===== src/rtl/axi_s2mm_ring_pkg.sv =====
// rtl/axi_s2mm_ring_pkg.sv - shared states, response codes and length alignment for the s2mm ring controller
package axi_s2mm_ring_pkg;

    typedef enum logic [2:0] {
        ST_IDLE,
        ST_CHECK,
        ST_SPACE,
        ST_TRIG,
        ST_WAIT,
        ST_COMMIT,
        ST_ERR
    } ring_state_t;

    localparam logic [1:0] RESP_NONE   = 2'd0;
    localparam logic [1:0] RESP_OKAY   = 2'd1;
    localparam logic [1:0] RESP_SLVERR = 2'd2;
    localparam logic [1:0] RESP_DECERR = 2'd3;

    // Ring footprint of a packet: (len_m1 + align) floored to an align multiple,
    // which equals the byte count rounded up to the next align multiple.
    function automatic logic [16:0] align_len(input logic [15:0] len_m1, input logic [16:0] align);
        logic [16:0] sum;
        sum = {1'b0, len_m1} + align;
        return sum & ~(align - 17'd1);
    endfunction

endpackage


===== src/rtl/ring_space_calc.sv =====
// rtl/ring_space_calc.sv - combinational tail-fit, wrap and free-space admission check for the ring
module ring_space_calc #(
    parameter int C_RING_BITS = 20
) (
    input  logic [C_RING_BITS-1:0] wr,
    input  logic [C_RING_BITS-1:0] rd,
    input  logic [C_RING_BITS-1:0] size,
    input  logic [16:0]            alen,
    output logic                   fits,
    output logic                   wrap,
    output logic                   ok
);

    localparam int W = C_RING_BITS + 1;

    logic [W-1:0] wr_w;
    logic [W-1:0] rd_w;
    logic [W-1:0] size_w;
    logic [W-1:0] alen_w;
    logic [W-1:0] free;

    assign wr_w   = {1'b0, wr};
    assign rd_w   = {1'b0, rd};
    assign size_w = {1'b0, size};
    assign alen_w = W'(alen);

    assign fits = (alen_w <= size_w - wr_w);
    assign wrap = ~fits;

    // One byte is always kept free so that rd == wr unambiguously means empty.
    always_comb begin
        free = '0;
        ok   = 1'b0;
        if (rd_w > wr_w)
            free = rd_w - wr_w - 1'b1;
        else
            free = size_w - wr_w + rd_w - 1'b1;
        if (fits)
            ok = (alen_w <= free);
        else
            ok = (rd_w == wr_w) || ((rd_w < wr_w) && (alen_w < rd_w));
    end

endmodule


===== src/rtl/axi_s2mm_ring_ctrl.sv =====
// rtl/axi_s2mm_ring_ctrl.sv - ring-buffer command sequencer for axi_s2mm_io (optional counters: AXI_S2MM_RING_STATS_EN)
module axi_s2mm_ring_ctrl
    import axi_s2mm_ring_pkg::*;
#(
    parameter int C_AXI_ADDR_WIDTH = 64,
    parameter int C_RING_BITS      = 20,
    parameter int C_ALIGN          = 16
) (
    input  logic                        clk,
    input  logic                        rst_n,
    input  logic                        enable,
    input  logic [C_AXI_ADDR_WIDTH-1:0] ring_base,
    input  logic [C_RING_BITS-1:0]      ring_size,
    input  logic [C_RING_BITS-1:0]      read_ptr,
    input  logic [15:0]                 s_len_tdata,
    input  logic                        s_len_tvalid,
    output logic                        s_len_tready,
    output logic                        io_trigger,
    output logic [C_AXI_ADDR_WIDTH-1:0] io_start_addr,
    output logic [15:0]                 io_bytes_to_write,
    input  logic                        io_busy,
    input  logic [1:0]                  io_response,
    output logic [C_RING_BITS-1:0]      write_ptr,
    output logic [C_RING_BITS-1:0]      wrap_mark,
    output logic                        pkt_done,
`ifdef AXI_S2MM_RING_STATS_EN
    output logic [31:0]                 stat_packets,
    output logic [47:0]                 stat_bytes,
`endif
    output logic                        error
);

    localparam int RW = C_RING_BITS + 1;

    ring_state_t            state;
    ring_state_t            state_nxt;
    logic [15:0]            len_q;
    logic [16:0]            alen;
    logic [C_RING_BITS-1:0] target_q;
    logic                   wrap_q;
    logic                   busy_seen;
    logic                   fits;
    logic                   wrap;
    logic                   space_ok;
    logic                   too_big;
    logic [RW-1:0]          commit_sum;
    logic [C_RING_BITS-1:0] commit_ptr;

    assign alen       = align_len(len_q, 17'(C_ALIGN));
    assign too_big    = (RW'(alen) >= {1'b0, ring_size});
    assign commit_sum = {1'b0, target_q} + RW'(alen);
    assign commit_ptr = (commit_sum == {1'b0, ring_size}) ? '0 : commit_sum[C_RING_BITS-1:0];

    ring_space_calc #(
        .C_RING_BITS(C_RING_BITS)
    ) u_space (
        .wr  (write_ptr),
        .rd  (read_ptr),
        .size(ring_size),
        .alen(alen),
        .fits(fits),
        .wrap(wrap),
        .ok  (space_ok)
    );

    // State register.
    always_ff @(posedge clk or negedge rst_n) begin
        if (!rst_n)
            state <= ST_IDLE;
        else
            state <= state_nxt;
    end

    // Next-state decode and single-cycle handshake/pulse outputs.
    always_comb begin
        state_nxt    = state;
        s_len_tready = 1'b0;
        io_trigger   = 1'b0;
        pkt_done     = 1'b0;
        case (state)
            ST_IDLE: begin
                s_len_tready = enable & ~error;
                if (enable && !error && s_len_tvalid)
                    state_nxt = ST_CHECK;
            end
            ST_CHECK: begin
                state_nxt = too_big ? ST_ERR : ST_SPACE;
            end
            ST_SPACE: begin
                // A disabled block drops the pending descriptor rather than trigger.
                if (!enable)
                    state_nxt = ST_IDLE;
                else if (space_ok && !io_busy)
                    state_nxt = ST_TRIG;
            end
            ST_TRIG: begin
                io_trigger = 1'b1;
                state_nxt  = ST_WAIT;
            end
            ST_WAIT: begin
                if (busy_seen && !io_busy) begin
                    case (io_response)
                        RESP_NONE, RESP_OKAY:     state_nxt = ST_COMMIT;
                        RESP_SLVERR, RESP_DECERR: state_nxt = ST_ERR;
                        default:                  state_nxt = ST_COMMIT;
                    endcase
                end
            end
            ST_COMMIT: begin
                pkt_done  = 1'b1;
                state_nxt = ST_IDLE;
            end
            ST_ERR: begin
                if (!enable)
                    state_nxt = ST_IDLE;
            end
            default: state_nxt = ST_IDLE;
        endcase
    end

    // Descriptor latch, placement decision, command outputs, pointer commit and sticky error.
    always_ff @(posedge clk or negedge rst_n) begin
        if (!rst_n) begin
            len_q             <= '0;
            target_q          <= '0;
            wrap_q            <= 1'b0;
            busy_seen         <= 1'b0;
            io_start_addr     <= '0;
            io_bytes_to_write <= '0;
            write_ptr         <= '0;
            wrap_mark         <= '0;
            error             <= 1'b0;
        end else begin
            if (state == ST_IDLE && state_nxt == ST_CHECK)
                len_q <= s_len_tdata;

            if (state == ST_CHECK) begin
                target_q <= fits ? write_ptr : '0;
                wrap_q   <= wrap;
            end

            if (state == ST_SPACE && state_nxt == ST_TRIG) begin
                io_start_addr     <= ring_base + C_AXI_ADDR_WIDTH'(target_q);
                io_bytes_to_write <= len_q;
            end

            if (state == ST_TRIG)
                busy_seen <= 1'b0;
            else if (state == ST_WAIT && io_busy)
                busy_seen <= 1'b1;

            if (state == ST_COMMIT) begin
                write_ptr <= commit_ptr;
                if (wrap_q)
                    wrap_mark <= write_ptr;
            end

            if ((state == ST_CHECK && too_big) || (state == ST_WAIT && state_nxt == ST_ERR))
                error <= 1'b1;
            else if (!enable && (state == ST_ERR || state == ST_IDLE))
                error <= 1'b0;
        end
    end

`ifdef AXI_S2MM_RING_STATS_EN
    // Committed packet and byte counters.
    always_ff @(posedge clk or negedge rst_n) begin
        if (!rst_n) begin
            stat_packets <= '0;
            stat_bytes   <= '0;
        end else if (state == ST_COMMIT) begin
            stat_packets <= stat_packets + 32'd1;
            stat_bytes   <= stat_bytes + 48'(len_q) + 48'd1;
        end
    end
`endif

endmodule


===== config.mk =====
export PLATFORM = asap7
export DESIGN_NAME = axi_s2mm_ring_ctrl
export DESIGN_NICKNAME = d
export VERILOG_FILES = /design/src/rtl/axi_s2mm_ring_pkg.sv /design/src/rtl/ring_space_calc.sv /design/src/rtl/axi_s2mm_ring_ctrl.sv
export SDC_FILE = /design/constraint.sdc
export NUM_CORES = 1
export LEC_CHECK = 0
export BUFFER_PORTS_ARGS = -buffer_cell BUFx2_ASAP7_75t_R
export CAP_MARGIN = 40
export CORE_ASPECT_RATIO = 0.75
export CORE_UTILIZATION = 34
export CORNER = BC
export CTS_CLUSTER_SIZE = 14
export DETAILED_ROUTE_END_ITERATION = 10
export PLACE_DENSITY = 0.59
export SETUP_SLACK_MARGIN = 30.0
export SYNTH_ARGS = -nofsm -noshare
export SYNTH_HDL_FRONTEND = slang
export SYNTH_SLANG_ARGS = --single-unit

===== constraint.sdc =====
# times in ps, capacitances in fF
create_clock -name clk -period 1194 [get_ports clk]
set_clock_uncertainty 10 [all_clocks]
set_input_delay 238.8 -clock clk [delete_from_list [all_inputs] [get_ports clk]]
set_output_delay 238.8 -clock clk [all_outputs]
set_load 0.5 [all_outputs]

==> results of run 1 <==
[path summary, 6_finish.rpt]
kind / start / endpoint / slack (ps) / cells after the start
worst max-delay path: ring_size[0] / io_start_addr[4]$_DFFE_PN0P_ / 240 / 19
worst min-delay path: len_q[1]$_DFFE_PN0P_ / io_bytes_to_write[1]$_DFFE_PN0P_ / 26 / 1
worst max register to register: len_q[4]$_DFFE_PN0P_ / io_start_addr[4]$_DFFE_PN0P_ / 340 / 16
worst min register to register: len_q[1]$_DFFE_PN0P_ / io_bytes_to_write[1]$_DFFE_PN0P_ / 26 / 1
max in group asynchronous: rst_n / target_q[17]$_DFFE_PN0P_ / 827 / 3
min in group asynchronous: rst_n / wrap_mark[1]$_DFFE_PN0P_ / 167 / 1
[layout make-up]
| type | count | share of cell area [%] |
|---|---|---|
| Tap cell | 218 | 2.24 |
| Inverter | 207 | 3.19 |
| Timing Repair Buffer | 260 | 7.23 |
| Multi-Input combinational cell | 1451 | 60.6 |
| Clock inverter | 12 | 0.554 |
| Sequential cell | 162 | 21.6 |
| Clock buffer | 20 | 2.09 |
| Tie cell | 162 | 2.49 |
[report_power, final]
group          switching [mW]  internal (mW)
registers               0.145          0.332
logic                   0.971           1.16
clock network           0.102          0.150
total                    1.22           1.64
[synthesized netlist by cell type (36+ instances only)]
| cell type | instances |
|---|---|
| MAJx2_ASAP7_75t_R | 73 |
| XNOR2x2_ASAP7_75t_R | 181 |
| NAND2x1_ASAP7_75t_R | 58 |
| OR4x1_ASAP7_75t_R | 36 |
| AND3x1_ASAP7_75t_R | 63 |
| BUFx2_ASAP7_75t_R | 110 |
| INVx1_ASAP7_75t_R | 207 |
| OR3x1_ASAP7_75t_R | 78 |
| OR2x2_ASAP7_75t_R | 54 |
| AO21x1_ASAP7_75t_R | 116 |
| DFFASRHQNx1_ASAP7_75t_R | 162 |
| AND4x1_ASAP7_75t_R | 42 |
| OA211x2_ASAP7_75t_R | 45 |
| AND2x2_ASAP7_75t_R | 84 |
| XOR2x2_ASAP7_75t_R | 73 |
| OAI21x1_ASAP7_75t_R | 51 |
| NOR2x1_ASAP7_75t_R | 51 |
| AOI21x1_ASAP7_75t_R | 88 |
| OA21x2_ASAP7_75t_R | 140 |
[cell families (layout without fill, tap and decap cells)]
logic type,count (synthesis),in the layout
AO/OA/AOI/OAI,595,595
AND/OR/NAND/NOR,519,519
buffers and inverters,345,499
XOR/XNOR,255,255
flip-flops,162,162
adder cells (fa/ha/maj),82,82
other,1,162
[metal layers]
layer / share of wire [%] / up-vias
M7: 0 / -
M6: 0 / 0
M5: 3.6 / 0
M4: 10 / 197
M3: 44 / 1229
M2: 42 / 11425
M1: - / 7299
[worst reg2reg max path, stage by stage (launching register included)]
cell and delay, ps:
DFFASRHQNx1_ASAP7_75t_R 71, OR5x1_ASAP7_75t_R 49, OR3x1_ASAP7_75t_R 33, OR3x1_ASAP7_75t_R 36, OR3x1_ASAP7_75t_R 45, NAND2x2_ASAP7_75t_R 39
XOR2x2_ASAP7_75t_R 40, AND5x1_ASAP7_75t_R 28, AND4x1_ASAP7_75t_R 24, AO211x2_ASAP7_75t_R 19, AOI211x1_ASAP7_75t_R 93, OA211x2_ASAP7_75t_R 83
OR5x2_ASAP7_75t_R 79, NOR2x2_ASAP7_75t_R 56, BUFx6f_ASAP7_75t_R 24, BUFx16f_ASAP7_75t_R 34, OA21x2_ASAP7_75t_R 75
[registers in the layout, summed over array words and instances, names as in the netlist]
| register | flops |
|---|---|
| busy_seen | 1 |
| error | 1 |
| io_bytes_to_write | 16 |
| io_start_addr | 64 |
| len_q | 16 |
| state | 3 |
| target_q | 20 |
| wrap_mark | 20 |
| wrap_q | 1 |
| write_ptr | 20 |
==> impl_summary.md, run 1 <==
Layout
The finished layout holds ~2500 standard cells, fillers aside. Once layout is done, the placed cells without fillers occupy between 200 and 300 um^2. Fill cells in the final layout number between 3000 and 4000. In the final layout, the multi-input gates occupy around 170 um^2. For this run, the share of the core covered by cells in the final layout is 38.4%. Of the cells placed in the final design, the portion with a size suffix greater than 1 is between 40% and 50%.

The area growth from synthesis to layout is 12.1%. Leaving out fill and tap cells, the most frequent cell in the layout is BUFx2_ASAP7_75t_R. The number of diodes added for antenna fixing is 0. In the final design database the tool counted 2397 nets. Summing all flip-flop and latch instances after layout gives a little over 60 um^2. The top cell types in the final layout, fill and taps aside, are 248 x BUFx2_ASAP7_75t_R, 207 x INVx1_ASAP7_75t_R, 181 x XNOR2x2_ASAP7_75t_R.

Timing
The number of hold violations in the final report is 0. For the final routed database, the setup TNS stands at 0 ps. The smallest hold slack is roughly 26 ps. Across all setup checks in the final design, the least slack found is roughly 240 ps.

At the pin with the least slew margin, the transition time is roughly 230 ps. Setup violations remaining at the end of the flow were counted as 0. The worst slew slack as a fraction of its limit is around 28%.

Derived from the worst setup path, the maximum achievable clock frequency is roughly 1.0 GHz. The post-route clock period utilization is 79.9%. The worst path in the final design needs a cycle of roughly 950 ps, including I/O delays and setup.

The count of pins over their slew limit is 0. Setup repair after global routing left no endpoint under its margin.

Placed design
The instance count after placement with tap cells included is approximately 2500. Summing all placed instances gives a cell area of about 280 um^2. After legalization and detailed placement, the total HPWL measured ~5300 um. Buffers placed on the I/O ports in this run total between 200 and 250. The routability congestion estimate is approximately 0.59.

The post-place setup slack is ~240 ps.

Clock tree
TritonCTS built the clock tree. The number of gates given a new drive strength after cts is 0. The clock root buffer master is BUFx8_ASAP7_75t_R. The total clock buffers created by CTS is 17. CTS built an H-tree with a depth of 4. The longest clock path from root to sink contains 2 buffers.

Once the clock tree was built, the setup fixing pass inserted 0 buffers. Clock-pin slew was measured on the worst setup and hold paths at between 10 and 15 ps. The insertion delay to the later sink of the worst-skew pair is between 60 and 70 ps. Buffers inserted to repair hold after CTS numbered 0.

The number of clock sinks is 162.

Logic synthesis
A synthesized cell averages around 0.13 um^2. The synthesized netlist devotes roughly 16% of its cell area to XOR and XNOR gates. Of the synthesized area, sequential elements account for roughly 24%. The largest area contributor in the synthesized netlist is DFFASRHQNx1_ASAP7_75t_R. Ranked by total cell area, the synthesized netlist is headed by DFFASRHQNx1_ASAP7_75t_R 24%, XNOR2x2_ASAP7_75t_R 11%, OA21x2_ASAP7_75t_R 5.6%.

The dominant combinational cell family by area after synthesis is compound AO/OA/AOI/OAI gates. The top cell type by area accounts for approximately 24% of the synthesized area. The count of warnings emitted by yosys is 1. Counting flops and latches in the post-synthesis netlist gives 162. Synthesis instantiated 46 different standard cells from the library.

The share of the synthesized area in compound gates (AO/OA/AOI/OAI) is about 28%. The prevailing post-synth register cell is DFFASRHQNx1_ASAP7_75t_R. The cell count after synthesis came out at between 1500 and 2000. The synthesized netlist devotes about 4.5% of its cell area to adder and majority cells. The synthesized cell area is around 250 um^2.

The share of synthesized flip-flops with an asynchronous set or reset is between 90% and 100%. The post-synthesis simple-gate area fraction is 19.2%.

Global routing
The global-route usage over all layers is under 10%. The maximum number of pins on one net before global-route repair is between 90 and 100. Global routing consumed, on the M4 layer, under 10% of the routing resources. Global routing consumed, on the M3 layer, between 10% and 20% of the routing resources.

The most used routing layer in global routing is M2. After global routing the overflow that remains totals 0. The number of global-route vias before repair was 17669. Global routing used 22.7% of the available M2 tracks. The first-pass GRT wire length is 9900 um.

Power and ir drop
The total power consumption of the routed design is 2.86 mW. For this design the static power due to leakage is about 180 nW. The total power per unit cell area is around 10000 nW/um^2. The worst-case IR drop observed on VDD is between 2 and 3 mV.

Critical path
The cell type with the highest occurrence count on the critical path is OA211x2_ASAP7_75t_R. The buffering stage count on the worst path with inverters included is 3. The kind of cell with the highest combined delay along the critical path is compound AO/OA/AOI/OAI gates. The worst setup path is launched from a primary input. The worst path arrival time is slightly below 1000 ps.

The largest individual stage delay along the critical path comes from the cell AOI211x1_ASAP7_75t_R. The critical path goes through BUFx2 > NOR2x1 > FAx1 > MAJx2 > AOI211x1 > OR3x1 > OA211x2 > XOR2x2 > OA22x2 > OA211x2 > AND4x1 > AO211x2 > AOI211x1 > OA211x2 > OR5x2 > NOR2x2 > BUFx6f > BUFx16f > OA21x2. The peak per-stage delay on the critical path is roughly 92 ps. The category of the critical setup timing path is in -> reg. At the worst endpoint, the required time is 1225 ps. The nature of the critical path endpoint is a flop. In this run the worst path has a maximum fanout of 54.

Outcome
The run finished with clean final reports.

Hold path
The path class of the tightest hold or removal check is reg -> reg.

Route
The number of detailed-routing iterations run before antenna repair is 4. After detailed routing, the total wire length is 6660 um. After detailed routing, the number of vias per cell comes to 8.09.

The count of nets left with antenna violations once routing finished came out at 0. The count of unresolved DRC violations after routing is 0. The wire length on M4 is 677 um. Summing over every cut layer, the via total after detailed routing is approximately 20000. The average wire per cell in the routed design is about 2.7 um.

The detailed router put a total of around 2800 um of wire on M2. Detailed routing placed a total of just under 3000 um of wire on M3. The initial detailed-routing violation count is between 400 and 500.

Die
Measured along the y axis, the die boundary spans 25.6 um. During I/O placement, the number of pins put on the boundary was roughly 250. The floorplan has 87 rows.

After floorplanning, the core was sized to cover approximately 740 um^2. The die covers between 800 and 900 um^2. The effective utilization at floorplan is between 30% and 40%.

The die width is ~34 um.

Job
The tool flagged a number of max-cap violations equal to 0.
No activity file was read; power rests on OpenSTA's default activity.
==> inputs of run 2 (changes only) <==
- PLACE_DENSITY: 0.59 -> 0.61
- clock period: 1194 -> 840 ps (I/O delays scaled with it)
==> impl_summary.md, run 2 (synthesized netlist as in run 1, its figures left out) <==
Route
The wire length on M4 is 800 um (+18%). The post-detailed-route via-to-cell ratio came to 8.02 (-0.86%). The count of unresolved DRC violations after routing is 0 (unchanged). The wire length on M3 is 2900 um (-2.2%).

The wire length on M2 was 2690 um (-3.1%). The sum of routed wire length over all layers is 6620 um (-0.57%). The initial detailed-routing violation count is 537 (+8.5%).

The vias after detailed routing came to 20032 (-0.59%). The antenna violation net count after detailed routing is 0 (unchanged). The average wire per cell in the routed design was 2.65 um (-0.85%). The number of detailed-routing iterations run before antenna repair is 4 (unchanged).

Placed design
The number of buffers added on ports came to 249 (unchanged). The instance count after placement with tap cells included is 2464 (+0.24%). The half-perimeter wire length after placement is 5280 um (+0.42%). The routability congestion estimate is 0.584 (-0.78%).

Clock tree
The total clock buffers created by CTS is 17 (unchanged). The number of clock sinks is 162 (unchanged). The number of post-CTS setup repair buffers is 0 (unchanged).

The number of gates given a new drive strength after cts is 0 (unchanged). The insertion delay to the later sink of the worst-skew pair was 63 ps (about the same). The clock root buffer master is BUFx8_ASAP7_75t_R. The number of buffers added to fix hold violations after cts is 0 (unchanged).

The post-CTS clock slew at the launch and capture registers of the worst setup and hold paths is 11 ps (about the same). The maximum root-to-sink buffer count is 2 (unchanged). The H-tree depth was 4 (unchanged).

The TritonCTS clock tree is done.

Global routing
The global-route usage over all layers is 9.04% (-0.051 points). The first-pass GRT wire length is 9830 um (-0.69%). The global-route congestion overflow total was 0 (unchanged).

The number of global-route vias before repair is 17700 (+0.18%). The maximum number of pins on one net before global-route repair is 81 (-13%).

Timing
Setup repair after global routing left no endpoint under its margin. The worst slew slack as a fraction of its limit is 46.5% (+19 points). The smallest hold slack came to 26.7 ps (+0.587 ps). The count of final setup violators is 0 (unchanged). The fmax is ~1.3 GHz. Of the available clock period, the critical path in the final layout requires about nine tenths. The number of hold violations in the final report is 0 (unchanged). The setup TNS came to 0 ps (unchanged). The count of pins over their slew limit is 0 (unchanged). The pin slew with the least headroom to its limit is 171 ps (-59.4 ps). The clock period minus final worst setup slack is around 740 ps.

Hold path
The startpoint of the most critical hold path is len_q[0]$_DFFE_PN0P_. In this run the worst hold path is classified as reg -> reg.

Power and ir drop
The total power per unit cell area is 14200 nW/um^2 (+41%). The power spent charging and discharging nets is 1.73 mW (+42%). The combinational share of power is 74.7% (+0.2 points).

The portion of total power attributed to sequential cells is 16.7% (about the same). The switching share of total power is 42.9% (+0.28 points). The worst-case vdd ir drop came to 4.22 mV (+53%). The leakage power of the design is 175 nW (about the same). The fraction of power consumed by the clock network is 8.6% (-0.2 points).

The internal power summed over all cells is 2.31 mW (+41%).

Critical path
The critical-path maximum fanout is 18 (-67%). The worst path arrival time came to 775 ps (-210 ps). STA classifies the critical path endpoint as a flop. The setup path with the least slack is of type in -> reg.

The required arrival time at the worst endpoint came to 871 ps (-353 ps). The worst reg2reg path startpoint is write_ptr[1]$_DFFE_PN0P_. The worst setup path is launched from a primary input. The standard cell with the maximum stage delay on the critical path is NOR2x2_ASAP7_75t_R. The cell type with the highest occurrence count on the critical path is FAx1_ASAP7_75t_R.

In this run the worst setup path begins at ring_size[0]. The peak per-stage delay on the critical path is 46 ps (-47 ps). Traced cell by cell, the critical path runs through BUFx2 > NOR2x1 > FAx1 > XNOR2x2 > XNOR2x2 > XOR2x2 > FAx1 > INVx1 > FAx1 > MAJx2 > OAI21x1 > OA211x2 > OR3x1 > OA21x2 > AO221x1 > AO32x1 > OA21x2 > OR5x1 > AO211x2 > AOI221x1 > NOR2x2 > BUFx6f > AOI21x1.

Outcome
The flow ran to the end, and the final reports show no timing, DRC or antenna violations.

Die
The die width was 33.5 um (unchanged). The core footprint is 740 um^2 (unchanged). The height of the die came to 25.6 um (unchanged).

The number of top-level design ports is 251 (unchanged). The standard-cell row count is 87 (unchanged). The effective utilization at floorplan came to 34.3% (unchanged). The area of the die is 860 um^2 (unchanged).

Layout
The number of diodes added for antenna fixing was 0 (unchanged). The library cell used most frequently in the layout, excluding fill and tap cells, is BUFx2_ASAP7_75t_R. The layout cell share with drive strength beyond 1 is 44.1% (+0.17 points).

The area growth from synthesis to layout is 12.5%. The final non-filler cell total was 2499 (+0.28%). The post-route core utilization is 38.6% (+0.16 points). The number of nets at the end of the flow was 2404 (+0.29%). The top cell types in the final layout, fill and taps aside, are 249 x BUFx2_ASAP7_75t_R, 207 x INVx1_ASAP7_75t_R, 181 x XNOR2x2_ASAP7_75t_R. Counting flops per register, the top entry is io_start_addr. The flip-flop count of the largest register, all copies and words added is 64 (unchanged).

Job
The total of max-cap violations was 0 (unchanged).
-- run 2: routing by layer --
metal	part of all wire [%]	track usage, %	vias up
M7	0.091	0	-
M1	-	-	7314
M5	3.4	2.24	2
M6	0	0	2
M2	41	22.8	11266
M3	44	16.1	1259
M4	12	3.36	189
-- run 2: final timing paths --
| check | end | slack (ps) | cells after the start |
|---|---|---|---|
| hold / removal | io_bytes_to_write[0]$_DFFE_PN0P_ | 27 | 1 |
| setup reg to reg | io_bytes_to_write[7]$_DFFE_PN0P_ | 125 | 22 |
| max in group asynchronous | io_start_addr[61]$_DFFE_PN0P_ | 593 | 4 |
| hold reg to reg | io_bytes_to_write[0]$_DFFE_PN0P_ | 27 | 1 |
| min in group asynchronous | wrap_mark[1]$_DFFE_PN0P_ | 85 | 1 |
| setup / recovery | io_bytes_to_write[7]$_DFFE_PN0P_ | 96 | 23 |
-- run 2: critical path: cells and delay by family --
family | cells | cell delay (ps)
buffers and inverters | 3 | 66
AOI/OAI and AO/OA | 9 | 200
and+or+nand+nor | 4 | 125
xor gates and xnor gates | 3 | 82
adders and majority gates | 4 | 113
-- run 2: final cells by class --
cell class | count | area, um^2
clock buffer | 18 | 5.38
clock inverter | 14 | 2.68
fill | 3651 | 454
inverter | 207 | 9.05
multi-input combinational | 1451 | 172
sequential | 162 | 61.4
tap | 218 | 6.36
tie | 162 | 7.09
timing repair buffer | 267 | 21.2
-- run 2: through the flow --
step / area, um^2 / setup slack (ps) / power [mW]
3_5_place_dp: 276 / 48.3 / 3.68
3_3_place_gp: 276 / 53.8 / 3.65
2_1_floorplan: 260 / 125 / 3.34
5_1_grt: 285 / 80.0 / 4.18
6_report: 285 / 96.3 / 4.04
4_1_cts: 284 / 108 / 4.03
-- run 2: power groups by stage --
stage	Sequential, mW	Clock [mW]	Combinational (mW)
global placement	0.680	0	2.97
detailed placement	0.682	0	3.00
global route	0.688	0.360	3.13
floorplan	0.557	0	2.78
CTS	0.677	0.350	3.01
finish	0.675	0.346	3.02
==> inputs of run 3 (changes only) <==
- CORE_MARGIN: not set -> 1.5
==> impl_summary.md, run 3 (synthesized netlist as in run 1, its figures left out) <==
Global routing
The maximum number of pins on one net before global-route repair is 82 (+1.2%). The global-route usage over all layers is 8.58% (-0.46 points). The global-route congestion overflow total is 0 (unchanged). The number of global-route vias before repair is 17674 (-0.15%). The first-pass GRT wire length was 10100 um (+2.6%).

Power and ir drop
The leakage power of the design is 175 nW (-0.14%). The worst-case vdd ir drop is 4.08 mV (-3.4%). The total power per unit cell area is 14200 nW/um^2 (+0.47%).

Timing
The fmax came to 1.29 GHz (-3.7%). The pin slew with the least headroom to its limit was 184 ps (+12.8 ps). The count of final setup violators is 0 (unchanged).

The post-route clock period utilization came to 92.0% (+3.4 points). The number of hold violations in the final report is 0 (unchanged). The smallest hold slack was 26.0 ps (-0.611 ps). The count of pins over their slew limit is 0 (unchanged). The worst slew slack as a fraction of its limit came to 42.5% (-4.0 points). The clock period minus final worst setup slack came to 773 ps (+28.8 ps).

Setup repair after global routing left no endpoint under its margin. The setup TNS is 0 ps (unchanged).

Route
The average wire per cell in the routed design is 2.71 um (+2.4%). The vias after detailed routing is 20161 (+0.64%). The number of detailed-routing iterations run before antenna repair is 4 (unchanged). The initial detailed-routing violation count is 507 (-5.6%).

The antenna violation net count after detailed routing was 0 (unchanged). The post-detailed-route via-to-cell ratio is 8.09 (+0.89%). The sum of routed wire length over all layers is 6770 um (+2.2%). The count of unresolved DRC violations after routing was 0 (unchanged).

Die
The height of the die is 26.6 um (+3.9%). The die width is 34.5 um (+3.0%). The effective utilization at floorplan is 34.3% (unchanged). The standard-cell row count is 87 (unchanged). The number of top-level design ports is 251 (unchanged). The core footprint is 740 um^2 (unchanged).

The area of the die is 920 um^2 (+7.0%).

Clock tree
The total clock buffers created by CTS is 17 (unchanged). The number of clock sinks is 162 (unchanged). The number of buffers added to fix hold violations after cts is 0 (unchanged). TritonCTS built the clock tree. The insertion delay to the later sink of the worst-skew pair came to 65 ps (+2 ps). The post-CTS clock slew at the launch and capture registers of the worst setup and hold paths came to 12 ps (about the same). The H-tree depth is 4 (unchanged).

The number of post-CTS setup repair buffers is 0 (unchanged). The maximum root-to-sink buffer count is 2 (unchanged). The number of gates given a new drive strength after cts is 0 (unchanged). The tree is rooted in a BUFx8_ASAP7_75t_R.

Critical path
The worst setup path is of the in -> reg kind. The type of element launching the critical path is a primary input. STA classifies the critical path endpoint as a flop. The worst path arrival time is 813 ps (+38 ps). The worst register-to-register path ends at io_start_addr[2]$_DFFE_PN0P_.

The logic depth of the worst register-to-register path is 22 (unchanged). The critical-path maximum fanout is 81 (+63). The launching instance or port of the critical path is ring_size[0]. The register-to-register setup slack is 97 ps (-28 ps).

The worst reg2reg path startpoint is write_ptr[1]$_DFFE_PN0P_. The required arrival time at the worst endpoint was 881 ps (+9 ps).

Hold path
The hold-critical path depth is 1 (unchanged). The path class of the tightest hold or removal check is reg -> reg. In this run the most critical hold path is launched from len_q[0]$_DFFE_PN0P_. The sink of the worst hold path is io_bytes_to_write[0]$_DFFE_PN0P_.

Layout
The combined flip-flop and latch cell area is 61.4 um^2 (unchanged). The layout cell share with drive strength beyond 1 is 44.0% (-0.15 points). The area used by multi-input combinational logic is 172 um^2 (unchanged). The final non-filler cell area is 285 um^2 (-0.13%). The number of nets at the end of the flow was 2398 (-0.25%). The fill cell total of the finished layout is 3591 (-1.6%). The most frequent standard cell in the layout excluding fill and tap cells is BUFx2_ASAP7_75t_R. The area growth from synthesis to layout is 12.4%. In the layout the commonest cells are 248 x BUFx2_ASAP7_75t_R, 207 x INVx1_ASAP7_75t_R, 181 x XNOR2x2_ASAP7_75t_R.

The number of diodes added for antenna fixing is 0 (unchanged). The final non-filler cell total is 2493 (-0.24%). The flip-flop count of the largest register, all copies and words added is 64 (unchanged).

The register with the most flip-flops in the final layout is io_start_addr.

Job
The total of max-cap violations came to 0 (unchanged).

Placed design
The routability congestion estimate is 0.574 (-1.6%). The half-perimeter wire length after placement is 5390 um (+2.0%). The number of buffers added on ports is 249 (unchanged).

The instance count after placement with tap cells included came to 2460 (-0.16%). The instance area after placement is 276 um^2 (unchanged).

Outcome
The run finished with clean final reports.
## run 3: cell count changes in the layout (fill, tap and decap cells not counted), sizes merged
cell and change:
INV -1, BUF -5
## run 3: worst max path at each step
stage               cells past startpoint  slack (ps)                                to
finish                                 23          67      io_start_addr[2]$_DFFE_PN0P_
global route                           23          34      io_start_addr[2]$_DFFE_PN0P_
CTS                                    23         115  io_bytes_to_write[4]$_DFFE_PN0P_
detailed placement                     23          55     io_start_addr[18]$_DFFE_PN0P_
global placement                       23          63  io_bytes_to_write[4]$_DFFE_PN0P_
floorplan                              23         125     io_start_addr[11]$_DFFE_PN0P_
## run 3: layout make-up
cell class / instances / area share [%]
tap: 218 / 2.23
clock inverter: 13 / 0.921
tie: 162 / 2.49
sequential: 162 / 21.6
multi-input combinational: 1451 / 60.4
timing repair buffer: 261 / 7.20
clock buffer: 19 / 2.03
inverter: 207 / 3.18
## run 3: worst max-delay path: stages
cell and delay [ps]:
BUFx2_ASAP7_75t_R 17, NOR2x1_ASAP7_75t_R 12, FAx1_ASAP7_75t_R 29, XNOR2x2_ASAP7_75t_R 28, XNOR2x2_ASAP7_75t_R 30, XOR2x2_ASAP7_75t_R 23, FAx1_ASAP7_75t_R 24, INVx1_ASAP7_75t_R 15
FAx1_ASAP7_75t_R 32, MAJx2_ASAP7_75t_R 27, OAI21x1_ASAP7_75t_R 10, OA211x2_ASAP7_75t_R 29, OR3x1_ASAP7_75t_R 29, OA21x2_ASAP7_75t_R 25, AO221x1_ASAP7_75t_R 22, AO32x1_ASAP7_75t_R 34
OA21x2_ASAP7_75t_R 23, OR5x1_ASAP7_75t_R 37, OA21x2_ASAP7_75t_R 20, AOI221x1_ASAP7_75t_R 24, NOR2x2_ASAP7_75t_R 17, BUFx24_ASAP7_75t_R 29, OA21x2_ASAP7_75t_R 43
## run 3: per-stage QoR
stage	util, %	setup slack [ps]	power (mW)
after floorplan	-	125	3.34
after global placement	37.2	63.3	3.65
after detailed placement	37.3	54.9	3.68
after CTS	38.5	115	4.05
after global routing	38.5	34.3	4.19
final	38.5	67.4	4.05
## run 3: layer usage
| metal | part of all wire [%] | up-vias | routed length [um] | global-route usage (%) |
|---|---|---|---|---|
| M1 | - | 7301 | - | - |
| M2 | 42 | 11375 | 2810 | 21.4 |
| M3 | 44 | 1293 | 3000 | 15.7 |
| M4 | 11 | 192 | 725 | 3.03 |
| M5 | 3.4 | 0 | 229 | 1.95 |
| M6 | 0 | 0 | 0 | 0 |
| M7 | 0 | - | 0 | 0 |
## run 3: report_power, final
part	switching [mW]	internal [mW]	leakage [nW]	total [mW]
clock network	0.150	0.211	6.91	0.361
logic	1.38	1.64	149	3.01
registers	0.205	0.472	19.1	0.677
